==> src/rtl/fft_pair_sequencer.sv <==
// fft_pair_sequencer
//   Issue sequencer for an in-place radix-2 FFT. It sits in front of the AGU.
//   After a start pulse it issues one (stage, pair_id) per cycle. It walks
//   every pair of every stage. Between stages it waits PIPE_DEPTH cycles so
//   the write-backs of the previous stage reach memory before the next stage
//   reads them. The end of the transform is marked by a one-cycle done pulse.
//
// Ports
//   clk, rst_n  clock, asynchronous active-low reset
//   start       begin a transform; only looked at in IDLE
//   stall       hold issue; only honoured in RUN
//   stage       current stage, 0..LOG2N-1
//   pair_id     current butterfly pair, 0..N/2-1
//   valid       stage/pair_id carry a live issue this cycle
//   wb_valid    valid delayed by PIPE_DEPTH cycles
//   wb_last     write-back of the last pair of the last stage
//   busy        high in RUN and WAIT
//   done        one-cycle completion pulse
module fft_pair_sequencer #(
    parameter int N          = 32,
    parameter int PIPE_DEPTH = 2
) (
    input  logic                   clk,
    input  logic                   rst_n,
    input  logic                   start,
    input  logic                   stall,
    output logic [$clog2(N)-1:0]   stage,
    output logic [$clog2(N/2)-1:0] pair_id,
    output logic                   valid,
    output logic                   wb_valid,
    output logic                   wb_last,
    output logic                   busy,
    output logic                   done
);
    localparam int LOG2N = $clog2(N);
    localparam int SW    = $clog2(N);
    localparam int PW    = $clog2(N/2);
    localparam int CW    = $clog2(PIPE_DEPTH + 1);

    localparam logic [SW-1:0] LAST_STAGE = SW'(LOG2N - 1);
    localparam logic [PW-1:0] LAST_PAIR  = PW'(N/2 - 1);
    localparam logic [CW-1:0] WAIT_LOAD  = CW'(PIPE_DEPTH);

    typedef enum logic [1:0] {S_IDLE, S_RUN, S_WAIT, S_DONE} state_t;

    state_t        state, state_nxt;
    logic [CW-1:0] cnt, cnt_nxt;
    logic [SW-1:0] stage_nxt;
    logic [PW-1:0] pair_nxt;
    logic          valid_nxt, busy_nxt, done_nxt;
    logic          wait_end, last_issue;

    // Write-back tracking: index PIPE_DEPTH is the oldest entry.
    logic [PIPE_DEPTH:1] vld_pipe, last_pipe;

    // The counter holds the number of WAIT cycles left, this cycle included.
    assign wait_end   = (cnt == CW'(1));
    assign last_issue = valid && (stage == LAST_STAGE) && (pair_id == LAST_PAIR);

    // State register
    always_ff @(posedge clk or negedge rst_n) begin
        if (!rst_n) state <= S_IDLE;
        else        state <= state_nxt;
    end

    // Next-state logic
    always_comb begin
        state_nxt = state;
        case (state)
            S_IDLE: if (start) state_nxt = S_RUN;
            S_RUN:  if (!stall && pair_id == LAST_PAIR) state_nxt = S_WAIT;
            S_WAIT: if (wait_end) state_nxt = (stage == LAST_STAGE) ? S_DONE : S_RUN;
            S_DONE: state_nxt = S_IDLE;
            default: state_nxt = S_IDLE;
        endcase
    end

    // Next values of the registered outputs.
    // In RUN, the displayed pair has always been issued already, because a
    // stall only hides repeats of it. For that reason an unstalled edge
    // always advances the pair.
    always_comb begin
        stage_nxt = stage;
        pair_nxt  = pair_id;
        valid_nxt = 1'b0;
        busy_nxt  = busy;
        done_nxt  = 1'b0;
        cnt_nxt   = cnt;
        case (state)
            S_IDLE: begin
                stage_nxt = '0;
                pair_nxt  = '0;
                if (start) begin
                    valid_nxt = 1'b1;
                    busy_nxt  = 1'b1;
                end
            end
            S_RUN: begin
                if (!stall) begin
                    if (pair_id == LAST_PAIR) begin
                        cnt_nxt = WAIT_LOAD;
                    end else begin
                        pair_nxt  = pair_id + PW'(1);
                        valid_nxt = 1'b1;
                    end
                end
            end
            S_WAIT: begin
                cnt_nxt = cnt - CW'(1);
                if (wait_end) begin
                    if (stage == LAST_STAGE) begin
                        busy_nxt = 1'b0;
                        done_nxt = 1'b1;
                    end else begin
                        stage_nxt = stage + SW'(1);
                        pair_nxt  = '0;
                        valid_nxt = 1'b1;
                    end
                end
            end
            S_DONE: begin
                stage_nxt = '0;
                pair_nxt  = '0;
                busy_nxt  = 1'b0;
            end
            default: ;
        endcase
    end

    // Output and datapath registers
    always_ff @(posedge clk or negedge rst_n) begin
        if (!rst_n) begin
            stage     <= '0;
            pair_id   <= '0;
            valid     <= 1'b0;
            busy      <= 1'b0;
            done      <= 1'b0;
            cnt       <= '0;
            vld_pipe  <= '0;
            last_pipe <= '0;
        end else begin
            stage        <= stage_nxt;
            pair_id      <= pair_nxt;
            valid        <= valid_nxt;
            busy         <= busy_nxt;
            done         <= done_nxt;
            cnt          <= cnt_nxt;
            vld_pipe[1]  <= valid;
            last_pipe[1] <= last_issue;
            for (int i = 2; i <= PIPE_DEPTH; i++) begin
                vld_pipe[i]  <= vld_pipe[i-1];
                last_pipe[i] <= last_pipe[i-1];
            end
        end
    end

    assign wb_valid = vld_pipe[PIPE_DEPTH];
    assign wb_last  = last_pipe[PIPE_DEPTH];

endmodule

==> config.mk <==
export PLATFORM = ihp-sg13g2
export DESIGN_NAME = fft_pair_sequencer
export DESIGN_NICKNAME = d
export VERILOG_FILES = /design/src/rtl/fft_pair_sequencer.sv
export SDC_FILE = /design/constraint.sdc
export NUM_CORES = 1
export LEC_CHECK = 0
export ABC_AREA = 1
export ABC_CLOCK_PERIOD_IN_PS = 1100
export BUFFER_PORTS_ARGS = -buffer_cell sg13g2_buf_2
export CELL_PAD_IN_SITES_DETAIL_PLACEMENT = 1
export CELL_PAD_IN_SITES_GLOBAL_PLACEMENT = 2
export CORE_MARGIN = 20
export CORE_UTILIZATION = 35
export DETAILED_ROUTE_END_ITERATION = 10
export PLACE_DENSITY_LB_ADDON = 0.1
export SLEW_MARGIN = 20
export SYNTH_ARGS = -nofsm -noshare
export SYNTH_HDL_FRONTEND = slang
export SYNTH_SLANG_ARGS = --single-unit
==> constraint.sdc <==
create_clock -name clk -period 1.1 [get_ports clk]
set_clock_uncertainty 0.1 [all_clocks]
set_input_delay 0.22 -clock clk [delete_from_list [all_inputs] [get_ports clk]]
set_output_delay 0.22 -clock clk [all_outputs]
set_load 0.005 [all_outputs]
# After elaboration in Yosys (flattened, before gate mapping)
# Cells that the tools add are included.
dict set report classes {
  add_sub_neg 3
  multipliers 0
  n_div 0
  n_lt_le_gt_ge 0
  eq_ne 14
  shifts 0
  n_mux 29
  n_bitwise 0
  reduce_logical 14
}
# operator count
set op_table {}
lappend op_table {{4-bit 2-to-1 mux} 4}
lappend op_table {{2-bit inequality test (second input constant)} 8}
lappend op_table {{2-bit 2-to-1 mux} 6}
lappend op_table {{4-bit case mux with 3 select lines} 1}
lappend op_table {{1-bit 2-to-1 mux} 11}
lappend op_table {{5-bit 2-to-1 mux} 2}
lappend op_table {{5-bit case mux with 2 select lines} 1}
lappend op_table {{3-bit AND reduction} 3}
lappend op_table {{2-bit case mux with 4 select lines} 1}
lappend op_table {{4-bit AND reduction} 2}
lappend op_table {{1-bit case mux with 3 select lines} 2}
lappend op_table {{5-bit by 1-bit adder with 5-bit output (second input constant)} 1}
lappend op_table {{5-bit by 3-bit == test with 1-bit output (second input constant)} 1}
lappend op_table {{4-bit by 1-bit adder with 4-bit output (second input constant)} 1}
lappend op_table {{2-bit by 1-bit == test with 1-bit output (second input constant)} 2}
lappend op_table {{2-bit == test (second input constant)} 2}
lappend op_table {{4-bit == test (second input constant)} 1}
lappend op_table {{2-bit case mux with 2 select lines} 1}
lappend op_table {{2-bit nonzero test} 2}
lappend op_table {{1-bit logical AND} 3}
lappend op_table {{3-bit nonzero test} 1}
lappend op_table {{2-bit zero test} 1}
lappend op_table {{2-bit OR reduction} 1}
lappend op_table {{2-bit by 1-bit subtractor with 2-bit output (second input constant)} 1}
lappend op_table {{1-bit zero test} 1}
dict set report word_totals {
  ff_bits 20
  latch_bits 0
  ramBits 0
  rom_bits 0
  inputBits 4
  out_inout_bits 14
  word_cells 69
  mem_count 0
}

# Depth between registers and ports, before layout
# Gate-level depths: netlist of the first run.
dict set report depth {
  ltp_word 4
  ltp_mapped 8
  ltp_nobuf 8
}

# Least setup slack after synthesis of the first run
# Ideal clock, no wire load.
dict set report synth_path {
  path_type {reg2reg}
  start {register pair_id[0]}
  end {register pair_id[0]}
  setup_ps 119
  arrival_time_ps 682
  required_time_ps 881
  path_slack_ps 199
  stages_incl_launch_ff 9
  path_buffers 0
  period_less_slack_ps 901
  cell_sequence {dfrbpq_1 nand2_1 nor2b_2 nand2_1 nand2_1 nand2_2 nand2_2 nand2_1 nand2_1}
}
dict set report synth_via {
  elab_chain_cells 4
  word_cells_on_any_way 7
  cone_classes {add/sub (1); eq/ne (2); mux (3); reduce/logical (1)}
}
# element line_no
set synth_lines {}
lappend synth_lines {{start: declaration} 28} ;# output logic [$clog2(N/2)-1:0] pair_id,
lappend synth_lines {{start signal: assignment} 143} ;# pair_id <= pair_nxt;
lappend synth_lines {{4-bit by 1-bit adder with 4-bit output} 103} ;# pair_nxt = pair_id + PW'(1);
lappend synth_lines {{4-bit 2-to-1 mux} 100} ;# if (pair_id == LAST_PAIR) begin
lappend synth_lines {{4-bit 2-to-1 mux} 99} ;# if (!stall) begin
lappend synth_lines {{4-bit case mux with 3 select lines} 89} ;# case (state)
# Parallel ways exist; a longest one is shown, timed or not. The select of a mux whose other input is x is not followed.
# A chain may end at the register's enable or synchronous reset.

# Worst setup path in the final report of the first run
dict set report layout_path {
  start {register stage[1]}
  end {register stage[3]}
}
dict set report layout_via {
  elab_chain_cells 4
  word_cells_on_any_way 7
  cone_classes {add/sub (1); eq/ne (2); mux (3); reduce/logical (1)}
}
# element line_no
set layout_lines {}
lappend layout_lines {{start: declaration} 27} ;# output logic [$clog2(N)-1:0] stage,
lappend layout_lines {{start signal: assignment} 142} ;# stage <= stage_nxt;
lappend layout_lines {{5-bit by 1-bit adder with 5-bit output} 115} ;# stage_nxt = stage + SW'(1);
lappend layout_lines {{5-bit 2-to-1 mux} 111} ;# if (stage == LAST_STAGE) begin
lappend layout_lines {{5-bit 2-to-1 mux} 110} ;# if (wait_end) begin
lappend layout_lines {{5-bit case mux with 2 select lines} 89}
# Parallel ways exist; a longest one is shown, timed or not. The select of a mux whose other input is x is not followed.

==> results of run 1 <==
[through the flow]
step | utilization | TNS (ps) | setup slack, ps
3_5_place_dp | 0.414 | 0 | 45.2
4_1_cts | 0.429 | 0 | 28.4
6_report | 0.436 | 0 | 74.2
3_3_place_gp | 0.414 | 0 | 57.9
5_1_grt | 0.436 | -50.3 | -14.7
2_1_floorplan | - | 0 | 199
[sequential cells by signal, summed over array words and instances (netlist names)]
signal and cells:
busy 1, valid 1, done 1, cnt 2
state 2, last_pipe 2, vld_pipe 2, pair_id 4
stage 5
[worst max-delay path by stage]
| stage | start | endpoint | slack [ps] | cells past startpoint |
|---|---|---|---|---|
| 6_report | stage[1] | stage[3] | 70 | 6 |
| 2_1_floorplan | pair_id[0] | pair_id[0] | 200 | 8 |
| 4_1_cts | pair_id[0] | state[1] | 30 | 6 |
| 3_5_place_dp | pair_id[0] | cnt[0] | 50 | 5 |
| 3_3_place_gp | pair_id[0] | state[1] | 60 | 6 |
| 5_1_grt | stage[3] | stage[1] | -10 | 7 |
[worst max-delay path, stage by stage, from the launching register on]
cell,delay [ps]
dfrbpq_1,240
nand2_1,150
nor2_1,140
nor2_1,60
nor3_1,100
nand2_1,80
nand2_1,40
[cells by family after synthesis]
| family | count (synthesis) | synth area share |
|---|---|---|
| flops | 20 | 0.530 |
| compound gates | 7 | 0.0373 |
| buf+inv | 12 | 0.0422 |
| simple gates | 88 | 0.391 |
[cell type report]
class / instances / area (sq um)
inverters: 12 / 79.8
repair buffers: 22 / 194
multi-input cells: 95 / 813
fillers: 372 / 2780
clock buffers: 5 / 72.6
flip-flops and latches: 20 / 989
[layer usage]
metal	vias to the layer above	wire [um]	global-route usage
Metal1	477	-	-
Metal2	384	2090	0.108
Metal3	2	1570	0.0704
Metal4	0	5	0
Metal5	-	0	0
[cells in the final DEF (no fill, tap or decap)]
cell / instances
nor3_2: 2
and3_1: 1
buf_2: 19
a21oi_1: 3
buf_4: 5
nand2_2: 6
o21ai_1: 3
dfrbpq_1: 15
nor3_1: 6
nand3_1: 9
inv_2: 5
nor2b_2: 2
a21oi_2: 1
nor2_1: 16
dfrbpq_2: 5
nor2b_1: 1
nand2_1: 39
inv_1: 6
nor2_2: 5
inv_4: 1
nand2b_1: 1
buf_1: 3
[power by group]
part	total, uW	switching [uW]	internal, uW
clock network	325	158	167
logic	637	396	240
registers	1370	105	1270
==> impl_metrics.toml, run 1 <==
[power]
p_per_area_nw_per_um2 = 1090
p_total_uw = 2330
ir_drop_mv = 18.9
p_leak_uw = 0.165

[critical_path]
crit_fanout = 4
startpoint_type = "register"
worstRegToRegCells = 6
worstPathArrival_ps = 1000
end_kind = "register"
worst-setup-path-type = "register to register"
worstPathRequired_ps = 1070
r2r_end = "stage[3]"
timing.rr.start = "stage[1]"
rrSetupSlack_ps = 70

[cts]
htree_levels = 2
cts_resized = 0
cts_tree = "done"
cts_max_path_buffers = 2
clkLatencyLatePin_ps = 190
clk_pin_slew_ps = 40
cts_num_sinks = 20
cts_buffers = 5
cts_setup_buffers = 0
holdBufCountCts = 0
clockRootBuffer = "buf_4"

[timing]
worst_slew_pin_slew_ps = 155
slew_viol_final = 0
finalHoldViolCount = 0
whs_ps = 99.4
setup_viol = 0
rsz0062_at_grt = "true"
drv_fanout = 0
fin_crit_sh = 0.933
maxSlewHeadroom = 0.938
period_minus_slack_ps = 1030
fmax_mhz = 975

[synth]
synth-seq-area-share = 0.530
netlist_top_cells_count = "40 x nand2_1, 20 x dfrbpq_1, 16 x nor2_1, 9 x nand3_1, 8 x nor3_1"
yosysTopAreaCell = "dfrbpq_1"
syn-cell-area_sq_um = 1850
yosysTopAreaCellShare = 0.530
yosysWarnings = 1
synth_cells = 127
synth_nets = 131
synthFlopType = "dfrbpq_1"
synth-seq-cells = 20
avgSynthCellArea_sq_um = 14.6
yosys.cell_count.top_type = "nand2_1"
synth_area_leaders = "dfrbpq_1 53%, nand2_1 16%, nor2_1 6.3%"
synth_cell_types = 17

[die]
die_h_um = 113
nWellTaps = 0
start_util = 0.375
fp.dieArea_sq_um = 12700
rows = 18
coreArea_sq_um = 4930
ios = 18
dieWidth_um = 113

[outcome]
outcome = "completed"

[placed_design]
dpl.cell_count = 149
place_congestion = 0.477
port_buffers = 17
hpwl_mm = 2.91
dpl_cell_area_sq_um = 2040

[final_layout]
syn_to_final_growth_pct = 16.2
diodes = 0
nets = 160
fin_cells = 154
postLayoutCellArea_sq_um = 2150
drive_gt1_frac = 0.331

[hold_path]
min_to = "vld_pipe[2]"
worstHoldPathCells = 0
hp-class = "register to register"
hp-start = "vld_pipe[1]"

[global_routing]
grt_pass1_wl_mm = 5.90
overflow = 0
grt_start_max_net_pins = 9
track_usage = 0.0433
grt_pass1_vias = 979
antenna_found_initial = 0

[drt]
drt_first_iter_violations = 26
routedWlPerCell_um = 23.8
ant_nets = 0
vias_per_cell = 5.60
drc = 0
num_vias = 863
dr.pass1.iters = 4
drt_wl_total_mm = 3.67

[job]
max_cap_viol_count = 0
Note: power is estimated with default switching activity, not from simulation.
==> run 2: changes to the inputs <==
--- a/config.mk
+++ b/config.mk
@@ -16,2 +16,3 @@
 export PLACE_DENSITY_LB_ADDON = 0.1
+export RECOVER_POWER = 100
 export SLEW_MARGIN = 20
==> constraint.sdc (replaced) <==
create_clock -name clk -period 1.1 [get_ports clk]
set_clock_uncertainty 0.1 [all_clocks]
set_input_delay 0.11 -clock clk [delete_from_list [all_inputs] [get_ports clk]]
set_output_delay 0.11 -clock clk [all_outputs]
set_load 0.005 [all_outputs]
==> run 2 against run 1 <==
  * Via count increased by 5.0%
  * Sequential share of layout area decreased by 0.11 points
  * Die area unchanged
  * Setup slack improved by 21 ps
  * Largest power group unchanged
  * Utilization increased by 0.18 points
  * Fmax increased by 2.1%
  * Register-to-register slack improved by 20 ps
  * Sequential power about the same
  * Final cell count increased by 3.9%
  * Clock power increased by 4%
==> impl_metrics.toml, run 2 (synthesized netlist as in run 1, its figures left out) <==
[hold_path]
hp-start = "start"
hp-class = "primary input to register"

[cts]
holdBufCountCts = 0
clockRootBuffer = "buf_4"
cts_num_sinks = 20
cts_tree = "done"
clkLatencyLatePin_ps = 200
clk_pin_slew_ps = 40
cts_max_path_buffers = 2
cts_buffers = 5
htree_levels = 2

[final_layout]
final_util = 0.437
final_cell_mix = "40 x nand2_1, 21 x buf_1, 16 x nor2_1, 14 x dfrbpq_1, 9 x nand3_1"
fillers = 364
fin_cells = 160
syn_to_final_growth_pct = 16.7
biggestRegsByFlops = "stage (5), pair_id (4)"
final-seq-area_sq_um = 991
diodes = 0
largest_register_ffs = 5
nets = 166
drive_gt1_frac = 0.238
postLayoutCellArea_sq_um = 2160
multi_input_area_sq_um = 802
layout_commonest_cell = "nand2_1"
top_register = "stage"

[power]
p_leak_uw = 0.166
p_sw_uw = 681
internal_power_uw = 1680
power_frac_comb = 0.278
ir_drop_mv = 7.61
p_per_area_nw_per_um2 = 1090
clockPowerShare = 0.144
sw_frac_of_total = 0.289
p_seq_frac = 0.578

[placed_design]
dpl.cell_count = 149
hpwl_mm = 2.91
place_congestion = 0.477
dpl_cell_area_sq_um = 2040
dp_slack_ps = 28.2
port_buffers = 17

[critical_path]
cpPeakStageDelay_ps = 220
cpMostUsedCell = "nand2_1"
rrSetupSlack_ps = 90
worst-setup-path-type = "register to register"
setup.worst_path.start = "pair_id[2]"
crit_path_end = "state[1]"
timing.rr.start = "pair_id[2]"
startpoint_type = "register"
worstRegToRegCells = 6
crit_fanout = 5
worstPathArrival_ps = 980
crit_chain = "nand3_1, nor2b_2, nand2_1, a21oi_1, nand2_1, nand2_1"
worstPathRequired_ps = 1080
r2r_end = "state[1]"
end_kind = "register"
slowest_stage = "dfrbpq_1"

[die]
nWellTaps = 0
rows = 18
fp.dieArea_sq_um = 12700
dieWidth_um = 113
ios = 18
die_h_um = 113
start_util = 0.375
coreArea_sq_um = 4930

[drt]
vias_per_cell = 5.66
num_vias = 906
routedWlPerCell_um = 23.6
drt_first_iter_violations = 62
dr.pass1.iters = 3
drt_wl_total_mm = 3.77
ant_nets = 0
drc = 0

[timing]
fin_crit_sh = 0.914
finalHoldViolCount = 0
period_minus_slack_ps = 1010
drv_fanout = 0
slew_viol_final = 0
setup_ws_ps = 94.9
maxSlewHeadroom = 0.899
worst_slew_pin_slew_ps = 252
fmax_mhz = 995
setup_viol = 0

[global_routing]
grt_pass1_wl_mm = 6.10
grt_start_max_net_pins = 9
overflow = 0
grt_pass1_vias = 993
antenna_found_initial = 0
track_usage = 0.0450

[job]
max_cap_viol_count = 0

[outcome]
outcome = "completed"
## run 2: changes by cell type in the layout (fill, tap and decap cells not counted), sizes merged
cell  before  now
buf       27   33
## run 2: worst min path at each step
stage	end	depth (start not counted)
5_1_grt	busy	3
6_report	busy	3
3_5_place_dp	vld_pipe[2]	0
3_3_place_gp	vld_pipe[2]	0
2_1_floorplan	last_pipe[2]	0
4_1_cts	done	1
## run 2: layout make-up
cell class	instances	area share
Sequential cell	20	0.459
Multi-Input combinational cell	95	0.372
Timing Repair Buffer	28	0.100
Inverter	12	0.0353
Clock buffer	5	0.0336
## run 2: power groups by stage
stage	clock network, uW	logic (uW)	registers [uW]
2_1_floorplan	0	403	1350
3_3_place_gp	0	644	1360
3_5_place_dp	0	652	1370
4_1_cts	345	655	1360
5_1_grt	373	746	1380
6_report	338	656	1360
## run 2: routing by layer
metal   track usage  up-vias  wire length (um)  share of wire
Metal1            -      486                 -              -
Metal2        0.118      416              2160           0.57
Metal3       0.0690        4              1590           0.42
Metal4            0        0                21         0.0056
Metal5            0        -                 0              0
## run 2: critical path: cells and delay by family, from the launching register on
family / cells / cell delay, ps
and+or+nand+nor: 5 / 440
DFF: 1 / 220
AOI/OAI and AO/OA: 1 / 120
## run 2: stage by stage
| step | power, uW | hold WS [ps] | setup TNS [ps] |
|---|---|---|---|
| 3_3_place_gp | 2010 | 86.4 | 0 |
| 4_1_cts | 2360 | 32.5 | 0 |
| 2_1_floorplan | 1750 | 83.6 | 0 |
| 5_1_grt | 2500 | 38.0 | -5.95 |
| 6_report | 2360 | 28.7 | 0 |
| 3_5_place_dp | 2020 | 90.2 | 0 |
## run 2: repair_timing
item                       in CTS  in global routing
gates resized for setup         0                  9
setup endpoints to repair       0                 13
setup buffers                   0                  6
==> run 3: changes to the inputs <==
- HOLD_SLACK_MARGIN: default -> 0.12
==> run 3 against run 2 <==
  * Non-clock buffer count up 5
  * Register-to-register slack about the same
  * Via count up 1.9%
  * Clock power is essentially flat
  * Utilization rose by 1.7 points
  * Routed wire length unchanged
  * Count of clock-buffer cells in the layout unchanged
  * Final cell count grew 3.1%
  * Fmax is 0.29% higher
  * Hold slack better by 97 ps
  * Global-route usage about the same
  * Sequential cell count is the same
  * Critical endpoint unchanged
  * Highest routed layer unchanged
==> impl_metrics.toml, run 3 (synthesized netlist as in run 1, its figures left out) <==
[outcome]
outcome = "completed"

[cts]
cts_num_sinks = 20
cts_tree = "done"
htree_levels = 2
cts_buffers = 5
clkLatencyLatePin_ps = 200
clockRootBuffer = "buf_4"
clk_pin_slew_ps = 40
cts_max_path_buffers = 2

[power]
p_leak_uw = 0.162
ir_drop_mv = 7.61
internal_power_uw = 1700
p_sw_uw = 684
p_seq_frac = 0.572
sw_frac_of_total = 0.287
p_per_area_nw_per_um2 = 1060
clockPowerShare = 0.143
power_frac_comb = 0.286

[drt]
drt_first_iter_violations = 46
drc = 0
vias_per_cell = 5.59
dr.pass1.iters = 3
routedWlPerCell_um = 22.9
drt_wl_total_mm = 3.77
ant_nets = 0
num_vias = 923

[final_layout]
biggestRegsByFlops = "stage (5), pair_id (4)"
final_cell_mix = "40 x nand2_1, 21 x buf_1, 16 x nor2_1, 14 x dfrbpq_1, 9 x nand3_1"
largest_register_ffs = 5
top_register = "stage"
layout_commonest_cell = "nand2_1"
drive_gt1_frac = 0.230
diodes = 0
nets = 171
syn_to_final_growth_pct = 21.1

[global_routing]
track_usage = 0.0454
grt_pass1_vias = 1008
grt_start_max_net_pins = 9
overflow = 0
grt_pass1_wl_mm = 6.16
antenna_found_initial = 0

[die]
ios = 18
rows = 18
dieWidth_um = 113
fp.dieArea_sq_um = 12700
nWellTaps = 0
die_h_um = 113
coreArea_sq_um = 4930
start_util = 0.375

[timing]
fmax_mhz = 998
maxSlewHeadroom = 0.899
fin_crit_sh = 0.911
period_minus_slack_ps = 1000
drv_fanout = 0
worst_slew_pin_slew_ps = 252
setup_viol = 0
setup_ws_ps = 97.9
slew_viol_final = 0
whs_ps = 125
finalHoldViolCount = 0

[placed_design]
dp_slack_ps = 28.2
hpwl_mm = 2.91
port_buffers = 17
place_congestion = 0.477

[job]
max_cap_viol_count = 0

[critical_path]
startpoint_type = "register"
worst-setup-path-type = "register to register"
worstPathArrival_ps = 980
worstPathRequired_ps = 1080
crit_fanout = 5
end_kind = "register"

[hold_path]
hp-class = "register to register"
[run 3: cell type report]
class / instances / area, sq um
timing repair buffer: 33 / 298
sequential: 20 / 991
multi-input combinational: 95 / 802
inverter: 12 / 76.2
clock buffer: 5 / 72.6
fill: 360 / 2690
[run 3: repair_timing]
| item | 4_1_cts | 5_1_grt |
|---|---|---|
| endpoints found under the hold margin | 10 | 0 |
| endpoints found under the setup margin | 0 | 13 |
| resized for setup | 0 | 9 |
| hold buffers | 5 | 0 |
| setup buffers | 0 | 6 |
[run 3: critical path: stages (launching register included)]
cell and delay (ps):
dfrbpq_1 220, nand3_1 140, nor2b_2 110, nand2_1 80, a21oi_1 110, nand2_1 70
nand2_1 40
[run 3: through the flow]
stage	total power, uW	util	std cells	setup TNS [ps]	area, sq um
2_1_floorplan	1750	-	127	0	1850
3_3_place_gp	2010	0.414	149	0	2040
3_5_place_dp	2020	0.414	149	0	2040
4_1_cts	2380	0.445	159	0	2200
5_1_grt	2530	0.454	165	-5.95	2240
6_report	2380	0.454	165	0	2240
[run 3: final timing paths]
check | cells after the start | from | slack (ps) | to
worst min register to register | 0 | valid | 130 | vld_pipe[1]
worst min-delay path | 0 | valid | 130 | vld_pipe[1]
max in group asynchronous | 3 | rst_n | 130 | cnt[1]
min in group asynchronous | 2 | rst_n | 450 | done
worst max register to register | 6 | pair_id[2] | 100 | state[1]
worst max-delay path | 6 | pair_id[2] | 100 | state[1]
[run 3: power by group through the flow]
stage | logic [uW] | registers, uW | clock network, uW
finish | 680 | 1360 | 340
global route | 773 | 1380 | 372
CTS | 680 | 1360 | 345
detailed placement | 652 | 1370 | 0
global placement | 644 | 1360 | 0
floorplan | 403 | 1350 | 0
[run 3: routing by layer]
layer   global-route usage  routed length, um
Metal5                   0                  0
Metal3              0.0690               1590
Metal2               0.119               2160
Metal4                   0                 21
